File: src/rtl/ros_seq_pkg.sv
// Shared constants and state encoding for the ring-oscillator measurement sequencer.
// Every state spends at least one cycle; timed states reload ros_seq_timer on entry.
package ros_seq_pkg;

    typedef enum logic [2:0] {
        S_IDLE   = 3'd0,
        S_CLEAR  = 3'd1,
        S_GATE   = 3'd2,
        S_LATCH  = 3'd3,
        S_SEND   = 3'd4,
        S_SHIFT  = 3'd5,
        S_FINISH = 3'd6
    } state_t;

    localparam int HOLD_CYCLES    = 4;
    localparam int SEND_CYCLES    = 4;
    localparam int FRAME_HDR_BITS = 4;

    function automatic int max_int(input int a, input int b);
        return (a > b) ? a : b;
    endfunction

endpackage

File: src/rtl/ros_seq_timer.sv
// Loadable down-counter shared by all timed sequencer states.
// Loading N makes zero assert N edges later, so a state lasts N+1 cycles.
module ros_seq_timer
    import ros_seq_pkg::*;
#(
    parameter int WIDTH = 16
) (
    input  logic             clk,
    input  logic             reset,
    input  logic             load,
    input  logic [WIDTH-1:0] load_value,
    output logic             zero
);

    logic [WIDTH-1:0] count;

    always_ff @(posedge clk or posedge reset) begin
        if (reset) begin
            count <= '0;
        end else if (load) begin
            count <= load_value;
        end else if (count != '0) begin
            count <= count - WIDTH'(1);
        end
    end

    assign zero = (count == '0);

endmodule

File: src/rtl/ros_measure_sequencer.sv
// Clear / gate / latch / readout sequencer for the ring-oscillator counter array.
// Optional continuous re-run is enabled by defining ROS_SEQ_AUTO_REPEAT_EN.
module ros_measure_sequencer
    import ros_seq_pkg::*;
#(
    parameter int COUNTER_LENGTH = 20,
    parameter int GATE_WIDTH     = 16,
    parameter int NUM_ROS        = 3
) (
    input  logic                  clk,
    input  logic                  reset,
    input  logic                  start,
    input  logic [GATE_WIDTH-1:0] gate_cycles,
    input  logic [NUM_ROS-1:0]    ro_mask,
    input  logic                  repeat_mode,
    output logic                  busy,
    output logic                  done,
    output logic                  ctr_reset,
    output logic                  latch_counter,
    output logic                  send_counter,
    output logic [1:0]            counter_select,
    output logic                  frame_active
);

    localparam int TW = max_int(GATE_WIDTH, $clog2(COUNTER_LENGTH + 5));

    state_t                state;
    state_t                nxt;
    logic [GATE_WIDTH-1:0] gate_cfg;
    logic [NUM_ROS-1:0]    mask_cfg;
    logic                  rep_run;
    logic                  fin_rep;

    logic                  tmr_load;
    logic [TW-1:0]         tmr_value;
    logic                  tmr_zero;

    logic                  hit;
    logic [1:0]            hit_idx;
    logic [2:0]            search_from;

`ifdef ROS_SEQ_AUTO_REPEAT_EN
    assign fin_rep = repeat_mode;
`else
    logic unused_repeat;
    assign unused_repeat = repeat_mode;
    assign fin_rep       = 1'b0;
`endif

    ros_seq_timer #(.WIDTH(TW)) u_timer (
        .clk        (clk),
        .reset      (reset),
        .load       (tmr_load),
        .load_value (tmr_value),
        .zero       (tmr_zero)
    );

    // Lowest enabled oscillator at or above search_from; during SHIFT this is the next frame.
    always_comb begin
        search_from = (state == S_SHIFT) ? ({1'b0, counter_select} + 3'd1) : 3'd0;
        hit         = 1'b0;
        hit_idx     = 2'd0;
        for (int i = NUM_ROS - 1; i >= 0; i--) begin
            if (mask_cfg[i] && (3'(i) >= search_from)) begin
                hit     = 1'b1;
                hit_idx = 2'(i);
            end
        end
    end

    always_comb begin
        nxt       = state;
        tmr_load  = 1'b0;
        tmr_value = '0;
        case (state)
            S_IDLE: begin
                if (start) begin
                    nxt       = S_CLEAR;
                    tmr_load  = 1'b1;
                    tmr_value = TW'(HOLD_CYCLES - 1);
                end
            end
            S_CLEAR: begin
                if (tmr_zero) begin
                    tmr_load = 1'b1;
                    if (gate_cfg == '0) begin
                        nxt       = S_LATCH;
                        tmr_value = TW'(HOLD_CYCLES - 1);
                    end else begin
                        nxt       = S_GATE;
                        tmr_value = TW'(gate_cfg) - TW'(1);
                    end
                end
            end
            S_GATE: begin
                if (tmr_zero) begin
                    nxt       = S_LATCH;
                    tmr_load  = 1'b1;
                    tmr_value = TW'(HOLD_CYCLES - 1);
                end
            end
            S_LATCH, S_SHIFT: begin
                if (tmr_zero) begin
                    if (hit) begin
                        nxt       = S_SEND;
                        tmr_load  = 1'b1;
                        tmr_value = TW'(SEND_CYCLES - 1);
                    end else begin
                        nxt = S_FINISH;
                    end
                end
            end
            S_SEND: begin
                if (tmr_zero) begin
                    nxt       = S_SHIFT;
                    tmr_load  = 1'b1;
                    tmr_value = TW'(COUNTER_LENGTH + FRAME_HDR_BITS - 1);
                end
            end
            S_FINISH: begin
                if (rep_run) begin
                    nxt       = S_CLEAR;
                    tmr_load  = 1'b1;
                    tmr_value = TW'(HOLD_CYCLES - 1);
                end else begin
                    nxt = S_IDLE;
                end
            end
            default: nxt = S_IDLE;
        endcase
    end

    // Outputs are decoded from the next state so they change on the same edge as the state.
    always_ff @(posedge clk or posedge reset) begin
        if (reset) begin
            state          <= S_IDLE;
            gate_cfg       <= '0;
            mask_cfg       <= '0;
            rep_run        <= 1'b0;
            busy           <= 1'b0;
            done           <= 1'b0;
            ctr_reset      <= 1'b0;
            latch_counter  <= 1'b0;
            send_counter   <= 1'b0;
            frame_active   <= 1'b0;
            counter_select <= 2'd0;
        end else begin
            state <= nxt;
            if (state == S_IDLE && start) begin
                gate_cfg <= gate_cycles;
                mask_cfg <= ro_mask;
            end
            if (nxt == S_FINISH) begin
                rep_run <= fin_rep;
            end
            busy          <= (nxt == S_FINISH) ? fin_rep : (nxt != S_IDLE);
            done          <= (nxt == S_FINISH);
            ctr_reset     <= (nxt == S_CLEAR);
            latch_counter <= (nxt == S_LATCH);
            send_counter  <= (nxt == S_SEND);
            frame_active  <= (nxt == S_SHIFT);
            if (nxt == S_SEND && state != S_SEND) begin
                counter_select <= hit_idx;
            end
        end
    end

endmodule

File: config.mk
export PLATFORM = ihp-sg13g2
export DESIGN_NAME = ros_measure_sequencer
export DESIGN_NICKNAME = d
export VERILOG_FILES = /design/src/rtl/ros_seq_pkg.sv /design/src/rtl/ros_seq_timer.sv /design/src/rtl/ros_measure_sequencer.sv
export SDC_FILE = /design/constraint.sdc
export NUM_CORES = 1
export LEC_CHECK = 0
export BUFFER_PORTS_ARGS = -buffer_cell sg13g2_buf_1
export CAP_MARGIN = 40
export CORE_UTILIZATION = 25
export CTS_CLUSTER_SIZE = 5
export DETAILED_ROUTE_END_ITERATION = 10
export SLEW_MARGIN = 25
export SYNTH_ARGS = -nofsm -noshare
export SYNTH_HDL_FRONTEND = slang
export SYNTH_SLANG_ARGS = --single-unit
export TNS_END_PERCENT = 5
File: constraint.sdc
create_clock -name clk -period 4.2 [get_ports clk]
set_clock_uncertainty 0.1 [all_clocks]
set_input_delay 0.21 -clock clk [delete_from_list [all_inputs] [get_ports clk]]
set_output_delay 0.21 -clock clk [all_outputs]
set_load 0.02 [all_outputs]
File: ihp-sg13g2_excerpts/config.mk
# From ihp-sg13g2/config.mk (excerpt)
# A value set with ?= is a default, which the design's own settings replace.
export DONT_USE_CELLS += \
sg13g2_lgcp_1 \
sg13g2_sighold \
sg13g2_slgcp_1 \
sg13g2_dfrbp_2
export MIN_ROUTING_LAYER    ?= Metal2
export MAX_ROUTING_LAYER    ?= Metal5
File: ihp-sg13g2_excerpts/tech.lef
# From ihp-sg13g2/lef/sg13g2_tech.lef (excerpt)
LAYER Metal2
  TYPE ROUTING ;
  DIRECTION VERTICAL ;
  PITCH 0.48 ;
  WIDTH 0.20 ;
END Metal2
LAYER Metal3
  TYPE ROUTING ;
  DIRECTION HORIZONTAL ;
  PITCH 0.42 ;
  WIDTH 0.20 ;
END Metal3
LAYER Metal4
  TYPE ROUTING ;
  DIRECTION VERTICAL ;
  PITCH 0.48 ;
  WIDTH 0.20 ;
END Metal4
LAYER Metal5
  TYPE ROUTING ;
  DIRECTION HORIZONTAL ;
  PITCH 0.42 ;
  WIDTH 0.20 ;
END Metal5
# From ihp-sg13g2/lef/sg13g2_stdcell.lef (excerpt)
SITE CoreSite
  CLASS CORE ;
  SIZE 0.48 BY 3.78 ;
END CoreSite
File: ihp-sg13g2_excerpts/setRC.tcl
# From ihp-sg13g2/setRC.tcl (excerpt)
# Resistance in kohm and capacitance in pF, per um of wire. Final timing uses extracted values instead.
set_layer_rc -layer Metal2 -resistance 2.53519E-03 -capacitance 1.69121E-04
set_layer_rc -layer Metal3 -resistance 1.54329E-03 -capacitance 1.82832E-04
set_layer_rc -layer Metal4 -resistance 6.31424E-04 -capacitance 1.66454E-04
set_layer_rc -layer Metal5 -resistance 6.84051E-04 -capacitance 8.57431E-05
set_wire_rc -signal -resistance 2.07259E-03 -capacitance 1.73072E-04
set_wire_rc -clock -resistance 2.48603E-03 -capacitance 1.44812E-04
File: ihp-sg13g2_excerpts/cells.lib
/* An excerpt, not the whole library; the values are those that the flow read. Cells: for some kinds
   of gate, the type with the most instances after synthesis of the first run. Some cells of the
   worst setup path after synthesis of the first run are included. Some of that path's arcs have
   their delay table, with only the index points near the path's slews and loads. The other tables
   are samples, cut to their first index points. Everything else is left out. */
/* ihp-sg13g2/lib/sg13g2_stdcell_typ_1p20V_25C.lib */
library (sg13g2_stdcell_typ_1p20V_25C) {
  delay_model : table_lookup;
  capacitive_load_unit (1,pf);
  leakage_power_unit : "1pW";
  time_unit : "1ns";
  voltage_unit : "1V";
  input_threshold_pct_fall : 50;
  input_threshold_pct_rise : 50;
  nom_temperature : 25;
  nom_voltage : 1.2;
  output_threshold_pct_fall : 50;
  output_threshold_pct_rise : 50;
  slew_lower_threshold_pct_fall : 20;
  slew_lower_threshold_pct_rise : 20;
  slew_upper_threshold_pct_fall : 80;
  slew_upper_threshold_pct_rise : 80;
  operating_conditions (sg13g2_stdcell_typ_1p20V_25C) {
    process : 1;
    temperature : 25;
    voltage : 1.2;
  }
  lu_table_template (TIMING_DELAY_7x7ds1) {
    variable_1 : input_net_transition;
    variable_2 : total_output_net_capacitance;
  }
  power_lut_template (passive_POWER_7x1ds1) {
    variable_1 : input_transition_time;
  }
  cell (sg13g2_and3_1) {
    area : 12.7008;
    pin (X) {
      direction : "output";
      function : "(A*B*C)";
      timing () {
        related_pin : "B";
        timing_sense : positive_unate;
        timing_type : combinational;
        cell_rise (TIMING_DELAY_7x7ds1) {
          index_1 ("0.0186, 0.0966, 0.174");
          index_2 ("0.001, 0.0234, 0.039");
          values ( \
            "0.0991048, 0.174572, 0.218677", \
            "0.129781, 0.205969, 0.250111", \
            "0.152556, 0.230409, 0.27465" \
          );
        }
      }
    }
    pin (A) {
      direction : "input";
      capacitance : 0.00253572;
    }
    pin (B) {
      direction : "input";
      capacitance : 0.00251441;
    }
    pin (C) {
      direction : "input";
      capacitance : 0.00252248;
    }
  }
  cell (sg13g2_buf_4) {
    area : 14.5152;
    pin (X) {
      direction : "output";
      function : "A";
      timing () {
        related_pin : "A";
        timing_sense : positive_unate;
        timing_type : combinational;
        cell_fall (TIMING_DELAY_7x7ds1) {
          index_1 ("0.0186, 0.0966, 0.174");
          index_2 ("0.001, 0.0936");
          values ( \
            "0.0624446, 0.126646", \
            "0.0998451, 0.165055", \
            "0.124525, 0.191821" \
          );
        }
      }
    }
    pin (A) {
      direction : "input";
      capacitance : 0.00370215;
    }
  }
  cell (sg13g2_buf_8) {
    area : 23.5872;
    pin (X) {
      direction : "output";
      function : "A";
      timing () {
        related_pin : "A";
        timing_sense : positive_unate;
        timing_type : combinational;
        cell_rise (TIMING_DELAY_7x7ds1) {
          index_1 ("0.0186, 0.0966");
          index_2 ("0.001, 0.1872");
          values ( \
            "0.0558704, 0.128711", \
            "0.0936785, 0.167695" \
          );
        }
      }
    }
    pin (A) {
      direction : "input";
      capacitance : 0.00856578;
    }
  }
  cell (sg13g2_dfrbpq_1) {
    area : 48.9888;
    cell_leakage_power : 510.516;
    pin (Q) {
      direction : "output";
      function : "IQ";
      timing () {
        related_pin : "CLK";
        timing_sense : non_unate;
        timing_type : rising_edge;
        cell_fall (TIMING_DELAY_7x7ds1) {
          index_1 ("0.0186, 0.0966");
          index_2 ("0.001, 0.0234, 0.039");
          values ( \
            "0.154285, 0.209118, 0.243731", \
            "0.191894, 0.246853, 0.281603" \
          );
        }
      }
    }
    pin (CLK) {
      direction : "input";
      capacitance : 0.00276968;
      internal_power () {
        rise_power (passive_POWER_7x1ds1) {
          index_1 ("0.0186, 0.0966");
          values ( \
            "0.0110468, 0.0106605" \
          );
        }
      }
    }
    pin (D) {
      direction : "input";
      capacitance : 0.00141962;
    }
    pin (RESET_B) {
      direction : "input";
      capacitance : 0.00508666;
    }
    ff (IQ,IQN) {
      clear : "RESET_B'";
      clocked_on : "CLK";
      next_state : "D";
    }
  }
  cell (sg13g2_mux2_1) {
    area : 18.144;
    cell_leakage_power : 246.339;
    pin (X) {
      direction : "output";
      function : "(!S*A0)+(S*A1)";
    }
    pin (A0) {
      direction : "input";
      capacitance : 0.00278055;
    }
    pin (A1) {
      direction : "input";
      capacitance : 0.00288461;
    }
    pin (S) {
      direction : "input";
      capacitance : 0.00505031;
    }
  }
  cell (sg13g2_nand3_1) {
    area : 9.072;
    pin (Y) {
      direction : "output";
      function : "!(A*B*C)";
      timing () {
        related_pin : "B";
        timing_sense : negative_unate;
        timing_type : combinational;
        cell_fall (TIMING_DELAY_7x7ds1) {
          index_1 ("0.0186, 0.0966");
          index_2 ("0.001, 0.0234, 0.039");
          values ( \
            "0.0533148, 0.188643, 0.281644", \
            "0.0793009, 0.223065, 0.316535" \
          );
        }
      }
    }
    pin (A) {
      direction : "input";
      capacitance : 0.00287977;
    }
    pin (B) {
      direction : "input";
      capacitance : 0.00300949;
    }
    pin (C) {
      direction : "input";
      capacitance : 0.00297917;
    }
  }
  cell (sg13g2_nor4_2) {
    area : 21.7728;
    pin (Y) {
      direction : "output";
      function : "!(A+B+C+D)";
      timing () {
        related_pin : "A";
        timing_sense : negative_unate;
        timing_type : combinational;
        cell_rise (TIMING_DELAY_7x7ds1) {
          index_1 ("0.0186, 0.0966");
          index_2 ("0.001, 0.0468");
          values ( \
            "0.111204, 0.386114", \
            "0.13666, 0.41212" \
          );
        }
      }
    }
    pin (A) {
      direction : "input";
      capacitance : 0.00575888;
    }
    pin (B) {
      direction : "input";
      capacitance : 0.00571716;
    }
    pin (C) {
      direction : "input";
      capacitance : 0.00567206;
    }
    pin (D) {
      direction : "input";
      capacitance : 0.00553397;
    }
  }
  cell (sg13g2_o21ai_1) {
    area : 9.072;
    cell_leakage_power : 126.64;
    pin (Y) {
      direction : "output";
      function : "!((A1+A2)*B1)";
      timing () {
        related_pin : "A1";
        timing_sense : negative_unate;
        timing_type : combinational;
        cell_rise (TIMING_DELAY_7x7ds1) {
          index_1 ("0.0186, 0.0966, 0.174");
          index_2 ("0.001, 0.0234");
          values ( \
            "0.0668415, 0.223627", \
            "0.0953483, 0.256032", \
            "0.113884, 0.283765" \
          );
        }
      }
    }
    pin (A1) {
      direction : "input";
      capacitance : 0.00337155;
    }
    pin (A2) {
      direction : "input";
      capacitance : 0.0033406;
    }
    pin (B1) {
      direction : "input";
      capacitance : 0.00320963;
    }
  }
}
Use of the excerpt's cells after synthesis of the first run --
Cells by type:
- dfrbpq_1 | count 46, area 2253.5 um^2
- o21ai_1 | count 33, area 299.4 um^2
- mux2_1 | count 21, area 381.0 um^2
- nand3_1 | count 9, area 81.6 um^2
- nor4_2 | count 3, area 65.3 um^2
- buf_8 | count 2, area 47.2 um^2
- and3_1 | count 2, area 25.4 um^2
- buf_4 | count 1, area 14.5 um^2
- other types (21) | count 136, area 1335.3 um^2
- total | count 253, area 4503.3 um^2

Worst setup path after synthesis of the first run, arc by arc --
OpenSTA, ideal clock, no wires.
Start of the path: kind register to register, clock arrival at the launching flip-flop 0.0000 ns
Arcs:
- dfrbpq_1 | arc CLK -> Q, edge in and out rise -> fall, slew at the input 0.0000 ns, load 0.0228 pF, cell delay 0.1986 ns
- nor4_2 | arc A -> Y, edge in and out fall -> rise, slew at the input 0.0770 ns, load 0.0209 pF, cell delay 0.2500 ns
- and3_1 | arc A -> X, edge in and out rise -> rise, slew at the input 0.2352 ns, load 0.0087 pF, cell delay 0.1851 ns
- buf_8 | arc A -> X, edge in and out rise -> rise, slew at the input 0.0591 ns, load 0.0182 pF, cell delay 0.0823 ns
- and3_1 | arc B -> X, edge in and out rise -> rise, slew at the input 0.0246 ns, load 0.0087 pF, cell delay 0.1274 ns
- buf_8 | arc A -> X, edge in and out rise -> rise, slew at the input 0.0558 ns, load 0.0243 pF, cell delay 0.0831 ns
- nand3_1 | arc B -> Y, edge in and out rise -> fall, slew at the input 0.0273 ns, load 0.0134 pF, cell delay 0.1315 ns
- buf_4 | arc A -> X, edge in and out fall -> fall, slew at the input 0.1421 ns, load 0.0327 pF, cell delay 0.1371 ns
- o21ai_1 | arc A1 -> Y, edge in and out fall -> rise, slew at the input 0.0434 ns, load 0.0014 pF, cell delay 0.0788 ns
At the end point: data arrival time 1.2740 ns, data required time 3.9721 ns, slack 2.6981 ns

==> results of run 1 <==
[routing by layer]
| metal | share of wire (%) | routed length, µm | GRT usage, % | vias up |
|---|---|---|---|---|
| Metal1 | - | - | - | 1021 |
| Metal2 | 53 | 3930 | 9.09 | 847 |
| Metal3 | 45 | 3360 | 6.20 | 39 |
| Metal4 | 2.3 | 170 | 0 | 0 |
| Metal5 | 0 | 0 | 0 | - |
[final timing paths]
check / end / slack [ns] / startpoint / depth (start not counted)
max: u_timer.count[8]$_DFFE_PP0P_ / 2.26 / u_timer.count[0]$_DFFE_PP0P_ / 6
max reg2reg: u_timer.count[8]$_DFFE_PP0P_ / 2.26 / u_timer.count[0]$_DFFE_PP0P_ / 6
min: mask_cfg[2]$_DFFE_PP0P_ / 0.06 / ro_mask[2] / 2
min in group asynchronous: latch_counter$_DFF_PP0_ / 0.22 / reset / 2
max in group asynchronous: gate_cfg[5]$_DFFE_PP0P_ / 3.01 / reset / 5
min reg2reg: u_timer.count[15]$_DFFE_PP0P_ / 0.22 / gate_cfg[15]$_DFFE_PP0P_ / 2
[kinds of logic (layout without fill, tap and decap cells)]
group / Yosys count / count (layout) / share of synthesized area [%]
simple gates: 101 / 101 / 21.9
xor+xnor: 16 / 16 / 5.16
buf+inv: 18 / 61 / 3.51
compound gates: 51 / 51 / 11.0
mux: 21 / 21 / 8.46
flops: 46 / 46 / 50.0
[sequential cells by signal, summed over array words and instances, names as in the netlist]
name,cells
counter_select,2
busy,1
gate_cfg,16
mask_cfg,3
u_timer.count,16
frame_active,1
send_counter,1
latch_counter,1
state,3
done,1
ctr_reset,1
[layout make-up]
type / instances / area share (%)
inverters: 7 / 0.788
repair buffers: 43 / 6.45
clock inverters: 2 / 0.225
clock buffers: 9 / 2.70
flip-flops and latches: 46 / 46.6
multi-input cells: 189 / 43.2
[worst max-delay path: stages (launching register included)]
cell and delay [ns]:
dfrbpq_1 0.24, nor4_2 0.30, and3_1 0.27, and3_1 0.27, nand3_1 0.29, buf_1 0.22, o21ai_1 0.12
[report_power, final]
part | total (W) | switching (W) | internal (W)
combinational | 0.000185 | 0.0000922 | 0.0000930
sequential | 0.000762 | 0.0000587 | 0.000703
clock | 0.000174 | 0.0000931 | 0.0000801
[synthesized netlist by cell type, drive strengths merged]
library cell | instances | area, µm²
o21ai | 33 | 299
and2 | 7 | 63.5
buf | 11 | 120
inv | 7 | 38.1
or2 | 4 | 36.3
dfrbpq | 46 | 2250
a221oi | 1 | 14.5
or3 | 2 | 25.4
and3 | 2 | 25.4
xor2 | 2 | 29.0
nand4 | 6 | 65.3
a21o | 6 | 76.2
nand2 | 9 | 65.3
nand3b | 4 | 50.8
nor4 | 13 | 174
nor2b | 8 | 72.6
xnor2 | 14 | 203
a22oi | 2 | 21.7
nand2b | 8 | 72.6
nor2 | 14 | 105
mux2 | 21 | 381
or4 | 2 | 29.0
nand3 | 9 | 81.6
a21oi | 9 | 81.6
nor3 | 13 | 118
[stage by stage]
stage / setup WS [ns] / instances
4_1_cts: 2.27 / 296
6_report: 2.26 / 296
5_1_grt: 2.08 / 296
3_3_place_gp: 2.34 / 285
3_5_place_dp: 2.30 / 285
2_1_floorplan: 2.70 / 253
==> results.yml, run 1 <==
clock_network:
  cts_buffers: 9
  root_buffer: "buf_4"
  cts_max_level: 3
  clock_path_buffers: 2
  postCtsHoldBufs: 0
  clock_sinks: 46
  clkTransAtPathRegs_ns: 0.05
  cts_tree: "built"
  cts_setup_buffers: 0
  cts_resized: 0
  clk_latency_ns: 0.23
finish:
  seq_area_um2: 2250
  final_common_cell: "dfrbpq_1"
  nFillCells: 1205
  fin_util_pct: 27.3
  multi_input_area_um2: 2090
  antenna_cells: 0
  layout.nets: 319
  most-common-layout-cells: "dfrbpq_1 (46), buf_1 (43), o21ai_1 (33), mux2_1 (21), xnor2_1 (14)"
  drive_gt1_share_pct: 4.39
  area_growth_syn_to_layout_pct: 7.41
  fin_area_um2: 4840
worst_setup_path:
  setup.worst_path.class: "flip-flop to flip-flop"
  start_kind: "flip-flop"
  critPathCaptureType: "flip-flop"
  critPathArrivalTime_ns: 1.94
  path_max_fanout: 8
  cp.required_ns: 4.20
floorplan:
  die_h_um: 169
  io_pins: 31
  die-area_um2: 28600
  row_count: 35
  num_tap_cells: 0
  start_util_pct: 25.4
  die_w_um: 169
  core_area_um2: 17700
yosys:
  synth_seq_cells: 46
  syn-cell-area_um2: 4500
  yosysSeqAreaShare_pct: 50.0
  yosys.cell_types.count: 29
  yosys_warnings: 1
  syn_nets: 276
  avgSynthCellArea_um2: 17.8
  syn_inst: 253
power:
  ir_drop_mv: 1.76
  leakagePower_nw: 821
  total_power_w: 0.00112
  power_density_nw_per_um2: 232
sta:
  slew_violations: 0
  hold_violations: 0
  fin_setup_tns_ns: 0
  fin_crit_sh_pct: 46.2
  min_period_ns: 1.94
  rsz0062_at_grt: "false"
  worstMarginPinSlew_ns: 0.452
  hold_ws_ns: 0.0584
  max_clock_freq_mhz: 516
  drv_fanout: 0
  finalSetupViolCount: 0
  relSlewSlack_pct: 82.0
global_route:
  overflow: 0
  grtUsageTotal_pct: 3.75
  antenna_found_initial: 0
  grt_pass1_wl_um: 12200
  grt_pass1_vias: 1995
  grt_max_degree: 9
run_status:
  outcome: "complete, no violations"
placement:
  placed_area_um2: 4700
  dp.final_hpwl_um: 5760
  gp_congestion: 0.458
  io_buffers: 29
routing:
  postRouteWirelength_um: 7460
  avgRoutedWirePerCell_um: 25.2
  dr.pass1.iters: 4
  viasPerCell: 6.44
  vias: 1907
  drt_iter0_markers: 66
  antenna_left: 0
  drc: 0
flow_run:
  maxCapViolations: 0
min_path:
  hp-class: "input pin to flip-flop"
Note: power is estimated with default switching activity, not from simulation.
==> inputs of run 2 (changes only) <==
==> constraint.sdc (replaced) <==
create_clock -name clk -period 1.6 [get_ports clk]
set_clock_uncertainty 0.1 [all_clocks]
set_input_delay 0.08 -clock clk [delete_from_list [all_inputs] [get_ports clk]]
set_output_delay 0.08 -clock clk [all_outputs]
set_load 0.02 [all_outputs]
==> run 2 against run 1 <==
Effect of this change:
- critical path depth unchanged
- largest power group unchanged
- sequential power increased to 2.6 times the previous value
- sequential share of layout area decreased by 3.9 points
- register-to-register slack got worse by 2.1 ns
- total power increased to 2.7 times the previous value
- clock-buffer cell count unchanged
- critical path type unchanged
- largest cell class unchanged
- critical endpoint is now counter_select[0]$_DFFE_PP0P_
- worst setup slack got worse by 2.1 ns
==> results.yml, run 2 (synthesis gave the netlist of run 1 again) <==
worst_setup_path:
  r2r_slack_ns: 0.13
  critPathArrivalTime_ns: 1.48
  critPathCaptureType: "flip-flop"
  setup.worst_path.class: "flip-flop to flip-flop"
  start_kind: "flip-flop"
  cp.required_ns: 1.61
  path_max_fanout: 7
floorplan:
  die_h_um: 169
  start_util_pct: 25.4
  io_pins: 31
  die-area_um2: 28600
  num_tap_cells: 0
  core_area_um2: 17700
  row_count: 35
  die_w_um: 169
sta:
  relSlewSlack_pct: 87.9
  fin_crit_sh_pct: 91.8
  drv_fanout: 0
  max_clock_freq_mhz: 681
  finalSetupViolCount: 0
  min_period_ns: 1.47
  slew_violations: 0
  rsz0062_at_grt: "false"
  hold_violations: 0
  fin_setup_tns_ns: 0
  worstMarginPinSlew_ns: 0.304
clock_network:
  clk_latency_ns: 0.23
  clock_sinks: 46
  clkTransAtPathRegs_ns: 0.04
  cts_tree: "built"
  clock_path_buffers: 2
  cts_max_level: 3
  root_buffer: "buf_4"
  cts_buffers: 9
routing:
  postRouteWirelength_um: 7640
  dr.pass1.iters: 4
  avgRoutedWirePerCell_um: 23.2
  drt_iter0_markers: 58
  antenna_left: 0
  drc: 0
  vias: 2024
  viasPerCell: 6.15
finish:
  nFillCells: 1198
  finalNonFillerCells: 329
  fin_area_um2: 5280
  area_growth_syn_to_layout_pct: 17.3
  drive_gt1_share_pct: 5.78
  reg_top3: "gate_cfg: 16 flops, u_timer.count: 16 flops"
  antenna_cells: 0
  layout.nets: 352
  most-common-layout-cells: "buf_1 (51), dfrbpq_1 (46), o21ai_1 (33), mux2_1 (21), dlygate4sd3_1 (20)"
  final_common_cell: "buf_1"
min_path:
  hp-class: "input pin to asynchronous set/reset pin"
global_route:
  grt_pass1_vias: 2047
  grt_pass1_wl_um: 12300
  antenna_found_initial: 0
  overflow: 0
  grtUsageTotal_pct: 3.80
  grt_max_degree: 9
power:
  power_density_nw_per_um2: 562
  ir_drop_mv: 5.02
  leakagePower_nw: 797
placement:
  dp.final_hpwl_um: 6100
  placed_area_um2: 4800
  io_buffers: 29
  dpl.cell_count: 297
  gp_congestion: 0.457
run_status:
  outcome: "complete, no violations"
flow_run:
  maxCapViolations: 0
[run 2: area by class of cell]
class / instances / area (µm²) / area share, %
repair buffers: 76 / 748 / 14.1
inverters: 7 / 38.1 / 0.721
multi-input cells: 189 / 2100 / 39.8
clock buffers: 9 / 131 / 2.47
clock inverters: 2 / 10.9 / 0.206
flip-flops and latches: 46 / 2250 / 42.7
[run 2: routing by layer]
metal	GRT usage, %	up-vias	wire [µm]
Metal5	0	-	0
Metal4	0	0	175
Metal3	6.38	34	3430
Metal2	9.07	895	4030
Metal1	-	1095	-
[run 2: through the flow]
step / worst slack, ns / total power, W / hold WS [ns] / util (%)
finish: 0.131 / 0.00297 / 0.0234 / 29.8
detailed placement: 0.106 / 0.00251 / 0.170 / 27.1
floorplan: 0.0981 / 0.00238 / 0.0878 / -
CTS: 0.0943 / 0.00299 / 0.0104 / 29.7
global placement: 0.143 / 0.00249 / 0.171 / 27.1
global route: 0.0334 / 0.00311 / 0.0231 / 29.8
[run 2: final timing paths]
check                                        startpoint  cells after the start                       endpoint
hold reg to reg                gate_cfg[15]$_DFFE_PP0P_                      2  u_timer.count[15]$_DFFE_PP0P_
min in group clk               gate_cfg[15]$_DFFE_PP0P_                      2  u_timer.count[15]$_DFFE_PP0P_
setup reg to reg           u_timer.count[9]$_DFFE_PP0P_                      6  counter_select[0]$_DFFE_PP0P_
hold / removal                                    reset                      2  counter_select[0]$_DFFE_PP0P_
max in group asynchronous                         reset                      4       gate_cfg[11]$_DFFE_PP0P_
setup / recovery           u_timer.count[9]$_DFFE_PP0P_                      6  counter_select[0]$_DFFE_PP0P_
[run 2: repair_timing]
item | 4_1_cts | 5_1_grt
endpoints found under the setup margin | 0 | 6
hold buffers | 20 | 0
setup buffers | 0 | 1
gates resized for setup | 0 | 1
hold endpoints to repair | 20 | 0
[run 2: critical path: stages, from the launching register on]
cell and delay, ns:
dfrbpq_1 0.21, nor4_1 0.28, and3_1 0.19, and3_1 0.14
buf_2 0.14, nand3_1 0.14, mux2_1 0.16
[run 2: report_power, final]
group / internal [W] / switching [W] / total [W]
Clock: 0.000210 / 0.000233 / 0.000444
Combinational: 0.000280 / 0.000251 / 0.000531
Sequential: 0.00185 / 0.000150 / 0.00200
Total: 0.00234 / 0.000633 / 0.00297
==> inputs of run 3 (changes only) <==
==> constraint.sdc (replaced) <==
create_clock -name clk -period 1.45 [get_ports clk]
set_clock_uncertainty 0.1 [all_clocks]
set_input_delay 0.0725 -clock clk [delete_from_list [all_inputs] [get_ports clk]]
set_output_delay 0.0725 -clock clk [all_outputs]
set_load 0.02 [all_outputs]
==> run 3 against run 2 <==
Effect of this change:
- global-route usage up 0.18 points
- clock power up 24%
- total power up 14%
- largest power group unchanged
- largest cell class unchanged
- critical endpoint is now u_timer.count[8]$_DFFE_PP0P_
==> results.yml, run 3 (synthesis gave the netlist of run 1 again) <==
routing:
  vias: 2106
  postRouteWirelength_um: 7980
  avgRoutedWirePerCell_um: 23.1
  viasPerCell: 6.09
  drc: 0
  drt_iter0_markers: 92
  antenna_left: 0
  dr.pass1.iters: 4
finish:
  drive_gt1_share_pct: 8.38
  fin_util_pct: 30.8
  fin_area_um2: 5450
  most-common-layout-cells: "buf_1 (60), dfrbpq_1 (45), o21ai_1 (33), mux2_1 (21), dlygate4sd3_1 (20)"
  antenna_cells: 0
  reg_top3: "gate_cfg: 16 flops, u_timer.count: 16 flops"
  seq_area_um2: 2260
  area_growth_syn_to_layout_pct: 21.1
  final_common_cell: "buf_1"
  multi_input_area_um2: 2110
  nFillCells: 1180
  layout.nets: 364
  finalNonFillerCells: 346
sta:
  fin_crit_sh_pct: 94.6
  min_period_ns: 1.37
  hold_violations: 0
  rsz0062_at_grt: "true"
  relSlewSlack_pct: 90.1
  max_clock_freq_mhz: 729
  slew_violations: 0
  worstMarginPinSlew_ns: 0.249
  finalSetupViolCount: 0
  drv_fanout: 0
floorplan:
  die_w_um: 169
  num_tap_cells: 0
  start_util_pct: 25.4
  die_h_um: 169
  io_pins: 31
  die-area_um2: 28600
  core_area_um2: 17700
  row_count: 35
clock_network:
  clkTransAtPathRegs_ns: 0.05
  clock_sinks: 46
  clock_path_buffers: 2
  clk_latency_ns: 0.23
  cts_tree: "built"
  root_buffer: "buf_4"
  cts_buffers: 9
  cts_max_level: 3
worst_setup_path:
  critPathCaptureType: "flip-flop"
  path_max_fanout: 8
  setup.worst_path.class: "flip-flop to flip-flop"
  slowest_stage: "nor4_2"
  critical_path.cell_chain: "nor4_2 > and3_1 > and3_1 > nand3_1 > buf_4 > buf_4 > o21ai_1"
  cpPeakStageDelay_ns: 0.22
  cp.required_ns: 1.45
  r2r-start: "u_timer.count[3]$_DFFE_PP0P_"
  critPathArrivalTime_ns: 1.37
  reg2reg_depth: 7
  r2r_end: "u_timer.count[8]$_DFFE_PP0P_"
  start_kind: "flip-flop"
  r2r_slack_ns: 0.08
global_route:
  grt_max_degree: 9
  antenna_found_initial: 0
  grt_pass1_wl_um: 12800
  overflow: 0
  grt_pass1_vias: 2185
  grtUsageTotal_pct: 3.98
power:
  power.internal_w: 0.00264
  ir_drop_mv: 3.61
  p_sw_share_pct: 21.8
  leakagePower_nw: 789
  p_seq_share_pct: 64.9
  p_sw_w: 0.000739
  power_density_nw_per_um2: 620
  clkPwrFrac_pct: 16.2
  share_comb_of_total_power_pct: 18.9
placement:
  gp_congestion: 0.469
  placed_area_um2: 4910
  dpl.cell_count: 309
  io_buffers: 29
  dp.final_hpwl_um: 6220
flow_run:
  maxCapViolations: 0
run_status:
  outcome: "complete, no violations"
min_path:
  hp-class: "input pin to asynchronous set/reset pin"
## run 3: power by group through the flow
stage,clock [W],combinational [W],sequential (W)
2_1_floorplan,0,0.000433,0.00219
3_3_place_gp,0,0.000577,0.00220
3_5_place_dp,0,0.000592,0.00221
4_1_cts,0.000571,0.000629,0.00219
5_1_grt,0.000624,0.000717,0.00221
6_report,0.000549,0.000638,0.00219
## run 3: critical path, delay by kind of cell, from the launching register on
family                 cells  cell delay (ns)
buffers and inverters      2             0.20
and+or+nand+nor            4             0.65
AOI/OAI and AO/OA          1             0.09
DFF                        1             0.20
## run 3: metrics by stage
step	TNS, ns	power, W	hold slack, ns	worst slack, ns
after floorplan	-0.107	0.00262	0.0803	-0.0107
after global placement	0	0.00278	0.163	0.117
after detailed placement	0	0.00280	0.162	0.0423
after CTS	0	0.00339	0.0284	0.0229
after global routing	-0.00153	0.00355	0.0345	-0.00153
final	0	0.00338	0.0476	0.0784
## run 3: final cells by class
type	count	share of cell area (%)
Sequential cell	46	41.4
Multi-Input combinational cell	189	38.6
Timing Repair Buffer	88	16.1
Clock buffer	14	3.06
Inverter	7	0.699
Clock inverter	2	0.200
## run 3: how the worst max path moves through the flow
stage / startpoint / to / slack [ns] / cells after the start
2_1_floorplan: u_timer.count[1]$_DFFE_PP0P_ / u_timer.count[10]$_DFFE_PP0P_ / -0.01 / 8
3_3_place_gp: u_timer.count[8]$_DFFE_PP0P_ / u_timer.count[2]$_DFFE_PP0P_ / 0.12 / 7
3_5_place_dp: u_timer.count[8]$_DFFE_PP0P_ / u_timer.count[8]$_DFFE_PP0P_ / 0.04 / 7
4_1_cts: u_timer.count[8]$_DFFE_PP0P_ / u_timer.count[8]$_DFFE_PP0P_ / 0.02 / 7
5_1_grt: u_timer.count[0]$_DFFE_PP0P_ / latch_counter$_DFF_PP0_ / -0.002 / 6
6_report: u_timer.count[3]$_DFFE_PP0P_ / u_timer.count[8]$_DFFE_PP0P_ / 0.08 / 7
## run 3: repair_timing
item                                    CTS  global route
hold buffers                             20             0
endpoints found under the hold margin    21             0
endpoints found under the setup margin    0            17
setup buffers                             0             1
gates resized for setup                   0             5
## run 3: routing by layer
metal / up-vias / routed length [µm] / global-route usage, %
Metal5: - / 0 / 0
Metal4: 0 / 166 / 0.0478
Metal3: 32 / 3630 / 6.49
Metal2: 949 / 4190 / 9.73
Metal1: 1125 / - / -
